==> config.mk <==
export PLATFORM = asap7
export DESIGN_NAME = ping_pang_pong_ctrl
export DESIGN_NICKNAME = d
export VERILOG_FILES = /design/src/rtl/ping_pang_pong_ctrl.sv
export SDC_FILE = /design/constraint.sdc
export NUM_CORES = 1
export LEC_CHECK = 0
export BUFFER_PORTS_ARGS = -buffer_cell BUFx2_ASAP7_75t_R
export CAP_MARGIN = 20
export CORE_MARGIN = 0.75
export CORE_UTILIZATION = 35
export CORNER = TC
export CTS_CLUSTER_SIZE = 25
export DETAILED_ROUTE_END_ITERATION = 7
export PLACE_DENSITY_LB_ADDON = 0.3
export SYNTH_ARGS = -nofsm -noshare
export SYNTH_HDL_FRONTEND = slang
export SYNTH_SLANG_ARGS = --single-unit
export TNS_END_PERCENT = 1
==> constraint.sdc <==
# times in ps, capacitances in fF
create_clock -name clk -period 940 [get_ports clk]
set_clock_uncertainty 20 [all_clocks]
set_input_delay 94 -clock clk [delete_from_list [all_inputs] [get_ports clk]]
set_output_delay 94 -clock clk [all_outputs]
set_load 0.5 [all_outputs]
==> src/rtl/ping_pang_pong_ctrl.sv <==
// Ownership controller for the ping/pang/pong packet buffers: hands buffers in
// ring order to snooper, CPU and forwarder, and counts accepted/rejected packets.
//
// Buffer state | meaning
// B_FREE       | empty, waiting for the snooper
// B_SN         | owned by the snooper (being written)
// B_PKT        | holds a packet, waiting for the CPU
// B_CPU        | owned by the CPU (being filtered)
// B_ACC        | accepted, waiting for the forwarder
// B_REJ        | rejected, forwarder will skip and free it
// B_FWD        | owned by the forwarder (being sent)
module ping_pang_pong_ctrl (
  input  logic        clk,
  input  logic        rst_n,
  input  logic        sn_done,
  input  logic        cpu_done,
  input  logic        cpu_acc,
  input  logic        fwd_done,
  output logic [1:0]  sn_sel,
  output logic [1:0]  cpu_sel,
  output logic [1:0]  fwd_sel,
  output logic [31:0] acc_count,
  output logic [31:0] rej_count
);

  typedef enum logic [2:0] {
    B_FREE = 3'd0,
    B_SN   = 3'd1,
    B_PKT  = 3'd2,
    B_CPU  = 3'd3,
    B_ACC  = 3'd4,
    B_REJ  = 3'd5,
    B_FWD  = 3'd6
  } buf_state_t;

  buf_state_t  buf_q [3];
  buf_state_t  buf_d [3];
  logic [1:0]  sn_ptr_q, sn_ptr_d;
  logic [1:0]  cpu_ptr_q, cpu_ptr_d;
  logic [1:0]  fwd_ptr_q, fwd_ptr_d;
  logic [31:0] acc_q, acc_d;
  logic [31:0] rej_q, rej_d;

  function automatic logic [1:0] next_ptr(input logic [1:0] p);
    return (p == 2'd2) ? 2'd0 : p + 2'd1;
  endfunction

  always_ff @(posedge clk) begin
    if (!rst_n) begin
      buf_q     <= '{default: B_FREE};
      sn_ptr_q  <= 2'd0;
      cpu_ptr_q <= 2'd0;
      fwd_ptr_q <= 2'd0;
      acc_q     <= 32'd0;
      rej_q     <= 32'd0;
    end else begin
      buf_q     <= buf_d;
      sn_ptr_q  <= sn_ptr_d;
      cpu_ptr_q <= cpu_ptr_d;
      fwd_ptr_q <= fwd_ptr_d;
      acc_q     <= acc_d;
      rej_q     <= rej_d;
    end
  end

  // Each buffer state belongs to exactly one agent, so the three agent
  // updates below never touch the same buffer in one edge. Claims test the
  // registered state, so a buffer freed this edge is claimed next edge.
  always_comb begin
    buf_d     = buf_q;
    sn_ptr_d  = sn_ptr_q;
    cpu_ptr_d = cpu_ptr_q;
    fwd_ptr_d = fwd_ptr_q;
    acc_d     = acc_q;
    rej_d     = rej_q;

    if (buf_q[sn_ptr_q] == B_SN) begin
      if (sn_done) begin
        buf_d[sn_ptr_q] = B_PKT;
        sn_ptr_d        = next_ptr(sn_ptr_q);
      end
    end else if (buf_q[sn_ptr_q] == B_FREE) begin
      buf_d[sn_ptr_q] = B_SN;
    end

    if (buf_q[cpu_ptr_q] == B_CPU) begin
      if (cpu_done) begin
        cpu_ptr_d = next_ptr(cpu_ptr_q);
        if (cpu_acc) begin
          buf_d[cpu_ptr_q] = B_ACC;
          acc_d            = acc_q + 32'd1;
        end else begin
          buf_d[cpu_ptr_q] = B_REJ;
          rej_d            = rej_q + 32'd1;
        end
      end
    end else if (buf_q[cpu_ptr_q] == B_PKT) begin
      buf_d[cpu_ptr_q] = B_CPU;
    end

    if (buf_q[fwd_ptr_q] == B_FWD) begin
      if (fwd_done) begin
        buf_d[fwd_ptr_q] = B_FREE;
        fwd_ptr_d        = next_ptr(fwd_ptr_q);
      end
    end else if (buf_q[fwd_ptr_q] == B_ACC) begin
      buf_d[fwd_ptr_q] = B_FWD;
    end else if (buf_q[fwd_ptr_q] == B_REJ) begin
      buf_d[fwd_ptr_q] = B_FREE;
      fwd_ptr_d        = next_ptr(fwd_ptr_q);
    end
  end

  always_comb begin
    sn_sel  = 2'b00;
    cpu_sel = 2'b00;
    fwd_sel = 2'b00;
    for (int i = 0; i < 3; i++) begin
      if (buf_q[i] == B_SN)  sn_sel  = 2'(i + 1);
      if (buf_q[i] == B_CPU) cpu_sel = 2'(i + 1);
      if (buf_q[i] == B_FWD) fwd_sel = 2'(i + 1);
    end
  end

  assign acc_count = acc_q;
  assign rej_count = rej_q;

endmodule

==> impl_metrics.tcl, run 1 <==
set metrics [dict create \
    postSynthCellCount 553 \
    p_per_area_nw_per_um2 3060 \
    core.rowCount 50 \
    setup_tns_ps 0 \
    path_max_fanout 19 \
    p_seq_share_pct 47.1 \
    grt_max_degree 76 \
    grt_pass1_wl_um 2260 \
    maxCapViolCount 0 \
    total_power_mw 0.230 \
    synth_top_area_cell "DFFHQNx1" \
    utilization_pct 40.4 \
    drt-vias-per-instance 7.21 \
    setup_viol 0 \
    ys_seq_elements 79 \
    clk_pin_slew_ps 25 \
    internal-power_mw 0.164 \
    grtUsageTotal_pct 7.46 \
    cts_buffer_depth 2 \
    p_leak_nw 72.0 \
    drv_slew 0 \
    vias 5180 \
    grt-ovfl-total 0 \
    switchingPower_mw 0.0661 \
    critPathLaunchType "flop" \
    numCtsBuffers 9 \
    synthFlopType "DFFHQNx1" \
    crit_required_ps 972 \
    yosysUniqueCellTypes 36 \
    cts_resized 0 \
    wire_per_inst_um 1.96 \
    synth_common_cells "INVx1 (87), DFFHQNx1 (79), OR3x1 (50), AND3x1 (36)" \
    fin_nets 619 \
    pwr-share-comb_pct 20.1 \
    num_io_pins 76 \
    crit_arrival_ps 429 \
    p_sw_share_pct 28.8 \
    crit_slowest_cell "OR3x1" \
    drc_errors 0 \
    rrSetupSlack_ps 543 \
    slew_headroom_pct 42.1 \
    die_x_um 15.3 \
    synth_warnings 1 \
    rsz0062_at_grt "false" \
    cts_sinks 79 \
    drive_above_1_share_pct 32.8 \
    crit_type "flop to flop" \
    synth_top_area_share_pct 34.6 \
    start_util_pct 35.8 \
    critPathCaptureType "flop" \
    cts_root_buf "BUFx4" \
    ys_top_cells_by_area "DFFHQNx1 (35%), OR3x1 (6.6%), INVx1 (5.7%), OAI21x1 (5.6%), OA211x2 (4.9%)" \
    synthArstFlopShare_pct 0 \
    seq_area_frac_synth_pct 34.6 \
    fill_cells 959 \
    fp.dieArea_um2 234 \
    core_um2 186 \
    clkLatencyLatePin_ps 65 \
    vdd_drop_max_mv 1.23 \
    crit_chain "INVx1 > AND3x1 > OAI21x1 > OR3x1 > OR4x1 > NAND2x1" \
    htree_num_levels 3 \
    dr.first_iter.drc_count 111 \
    worst_pin_slew_ps 185 \
    postCtsSetupBuffers 0 \
    firstDrtPassIters 3 \
    hold_path.class "flop to flop" \
    hpwlAfterDp_um 1030 \
    grt_pass1_vias 4910 \
    syn_avg_cell_area_um2 0.120 \
    diodes 0 \
    fin_crit_sh_pct 42.2 \
    synthToLayoutAreaGrowth_pct 12.8 \
    run_status "finished, final reports clean" \
    drt.antenna.violating_nets 0 \
    hold_viol_final 0 \
    syn-num-nets 559 \
    postCtsHoldBufs 0 \
    max_stage_delay_ps 86 \
    yosysMostFrequentCell "INVx1" \
    cts_tree "built" \
    wl_um 1410 \
    clkPwrFrac_pct 32.8 \
    timing.fmax_mhz 2520 \
    portBuffers 75 \
    die_y_um 15.3 \
    post-route-min-period_ps 397 \
    place_congestion 0.535 \
    syn_area_um2 66.6 \
]
[worst max-delay path: cells and delay by family, from the launching register on]
family                 cells  cell delay, ps
AO/OA/AOI/OAI              1              55
buffers and inverters      1              41
flip-flops                 1              69
AND/OR/NAND/NOR            4             196
[final timing paths]
| check | depth (start not counted) | end | from |
|---|---|---|---|
| max reg2reg | 6 | rej_count[27] | buf_q[3] |
| max | 6 | rej_count[27] | buf_q[3] |
| min | 2 | rej_count[31] | rej_count[31] |
| min reg2reg | 2 | rej_count[31] | rej_count[31] |
[flip-flops by register name, summed over array words and instances, names as in the netlist]
name	flops
acc_count	32
fwd_ptr_q	2
cpu_ptr_q	2
buf_q	9
rej_count	32
sn_ptr_q	2
[per-stage QoR]
stage,hold slack (ps),worst slack [ps],instances,cell area (um^2)
CTS,48.7,545,718,75.1
global placement,48.3,538,702,73.0
global route,52.6,531,718,75.1
detailed placement,48.6,533,702,73.0
finish,48.1,543,718,75.1
floorplan,46.3,587,553,66.6
[power by group through the flow]
stage	Clock (mW)	Sequential (mW)	Combinational, mW
floorplan	0	0.110	0.0431
global placement	0	0.113	0.0454
detailed placement	0	0.113	0.0459
CTS	0.0764	0.108	0.0461
global route	0.0794	0.109	0.0483
finish	0.0754	0.108	0.0463
[logic make-up after synthesis]
family / after synthesis / synth area share, %
and+or+nand+nor: 235 / 33.0
buffers and inverters: 114 / 8.82
AOI/OAI and AO/OA: 113 / 20.6
DFF: 79 / 34.6
xor gates and xnor gates: 12 / 2.91
[final cells by class]
| class | count | area, um^2 | area share [%] |
|---|---|---|---|
| inverter | 87 | 3.81 | 5.07 |
| tap | 100 | 2.92 | 3.88 |
| clock inverter | 2 | 0.190 | 0.252 |
| sequential | 79 | 23.0 | 30.7 |
| timing repair buffer | 76 | 5.55 | 7.40 |
| multi-input combinational | 360 | 37.7 | 50.2 |
| clock buffer | 14 | 1.91 | 2.54 |
[layout by cell type (no fill, tap or decap), types with 5 or more instances in the layout]
master and instances:
OA21x2 9, BUFx4 9, OR2x2 18, DFFHQNx1 79, NAND2x1 21, AOI21x1 7
NOR2x1 17, BUFx2 75, INVx1 87, AND4x1 10, AND3x1 36, OAI21x1 32
OR5x1 10, OA211x2 28, AO21x1 13, AND5x1 8, OR3x1 50, OR4x1 26
AO32x1 5, AND2x2 32, XNOR2x2 11
[per-layer routing]
layer | up-vias | wire, um | global-route usage (%)
M6 | 0 | 0 | 0
M2 | 2777 | 561 | 16.2
M4 | 68 | 95 | 1.85
M1 | 2062 | - | -
M5 | 0 | 54 | 2.90
M3 | 273 | 698 | 15.3
M7 | - | 0 | 0
Note: power is estimated with default switching activity, not from simulation.
==> run 2: changes to the inputs <==
- clock period: 940 -> 370 ps (I/O delays scaled with it)
==> run 2 against run 1 <==
Compared with the run above: global-route usage grew 0.40 points; die area is the same; combinational power increased to 2.9 times the previous value; fmax grew 9.3%.
==> impl_metrics.tcl, run 2 (same netlist as run 1, synthesis figures left out) <==
set metrics [dict create \
    hold_viol_final 0 \
    dr_wl_m3_um 734 \
    core_um2 186 \
    synthToLayoutAreaGrowth_pct 17.2 \
    drc_errors 0 \
    p_leak_nw 78.4 \
    portBuffers 75 \
    fp.dieArea_um2 234 \
    wl_m2_um 594 \
    maxCapViolCount 0 \
    num_io_pins 76 \
    hold_path.class "input port to flop" \
    run_status "finished, final reports clean" \
    final_cells 751 \
    vias 5407 \
    fin_nets 652 \
    ff2ff_path_depth 8 \
    timing.fmax_mhz 2760 \
    grtUsageTotal_pct 7.85 \
    numCtsBuffers 9 \
    crit_chain "INVx1 > AND3x1 > OAI21x1 > BUFx6f > OR5x1 > BUFx3 > OAI21x1 > AND3x2" \
    die_x_um 15.3 \
    firstDrtPassIters 4 \
    drt.antenna.violating_nets 0 \
    grt-ovfl-total 0 \
    mostFrequentLayoutCell "INVx1" \
    htree_num_levels 3 \
    diodes 0 \
    die_y_um 15.3 \
    grt_max_degree 38 \
    final_cell_mix "INVx1 (87), DFFHQNx1 (79), BUFx2 (78)" \
    dr.first_iter.drc_count 92 \
    grt_pass1_wl_um 2330 \
    rsz0062_at_grt "false" \
    cts_tree "built" \
    clk_pin_slew_ps 27 \
    cts_sinks 79 \
    critPathLaunchType "flop" \
    wl_um 1480 \
    cpMostUsedCell "OAI21x1" \
    clkLatencyLatePin_ps 66 \
    core.rowCount 50 \
    crit_type "flop to flop" \
    critPathCaptureType "flop" \
    place_congestion 0.561 \
    max_stage_delay_ps 75 \
    drive_above_1_share_pct 36.4 \
    setup_viol 0 \
    dp.cells 730 \
    path_max_fanout 10 \
    cts_buffer_depth 2 \
    hold_depth 4 \
    m4WireLength_um 93 \
    grt_pass1_vias 5008 \
    hpwlAfterDp_um 1120 \
    drt-vias-per-instance 7.20 \
    fin_crit_sh_pct 98.1 \
    slew_headroom_pct 55.3 \
    total_power_mw 0.595 \
    setup_tns_ps 0 \
    wire_per_inst_um 1.97 \
    crit_arrival_ps 397 \
    worst_pin_slew_ps 143 \
    drv_slew 0 \
    p_per_area_nw_per_um2 7630 \
    start_util_pct 35.8 \
    utilization_pct 42.0 \
    post-route-min-period_ps 363 \
    cts_root_buf "BUFx4" \
    vdd_drop_max_mv 2.12 \
    crit_required_ps 404 \
    fill_cells 974 \
    crit_slowest_cell "DFFHQNx1" \
]
==> run 2: cell count changes in the layout (fill, tap and decap cells not counted) <==
cell	change
BUFx4f	-2
OR4x2	+1
BUFx3	+28
BUFx6f	+2
INVx5	+2
OR4x1	-1
BUFx2	+3
==> run 2: repair_timing <==
item,in CTS,in global routing
hold buffers,1,2
hold endpoints to repair,7,2
gates resized for setup,0,1
setup buffers,0,2
endpoints found under the setup margin,0,22
==> run 2: power by group <==
part | total [mW] | switching, mW | internal (mW) | leakage [nW]
logic | 0.135 | 0.0712 | 0.0637 | 58.3
registers | 0.269 | 0.00713 | 0.262 | 17.3
clock network | 0.191 | 0.0979 | 0.0932 | 2.72
==> run 2: metal layers <==
metal | GRT usage (%) | part of all wire, %
M7 | 0 | 0
M6 | 0 | 0
M5 | 2.84 | 3.7
M4 | 2.42 | 6.3
M3 | 16.0 | 50
M2 | 17.1 | 40
==> run 2: worst paths after layout <==
check,startpoint,endpoint,slack (ps)
max reg2reg,cpu_ptr_q[0],acc_count[16],7
min,sn_done,buf_q[1],4
min reg2reg,rej_count[2],rej_count[2],50
max,cpu_ptr_q[0],acc_count[16],7
==> run 2: layout make-up <==
type	instances	area [um^2]	area share [%]
timing repair buffer	109	8.51	10.9
inverter	87	3.81	4.88
sequential	79	23.0	29.5
tap	100	2.92	3.74
clock inverter	4	0.394	0.504
multi-input combinational	360	37.7	48.3
clock buffer	12	1.68	2.15
==> run 2: critical path, delay by kind of cell (launching register included) <==
kind / cells / cell delay [ps]
DFF: 1 / 75
AOI/OAI and AO/OA: 2 / 47
and+or+nand+nor: 3 / 113
buffers and inverters: 3 / 93
==> run 2: through the flow <==
stage | setup slack, ps | hold WS (ps) | area [um^2]
floorplan | 16.9 | 46.3 | 66.6
global placement | 7.38 | 49.9 | 75.5
detailed placement | 1.88 | 51.0 | 75.5
CTS | 1.74 | 0.0859 | 77.7
global route | 0.364 | 1.82 | 78.0
finish | 7.04 | 4.09 | 78.0
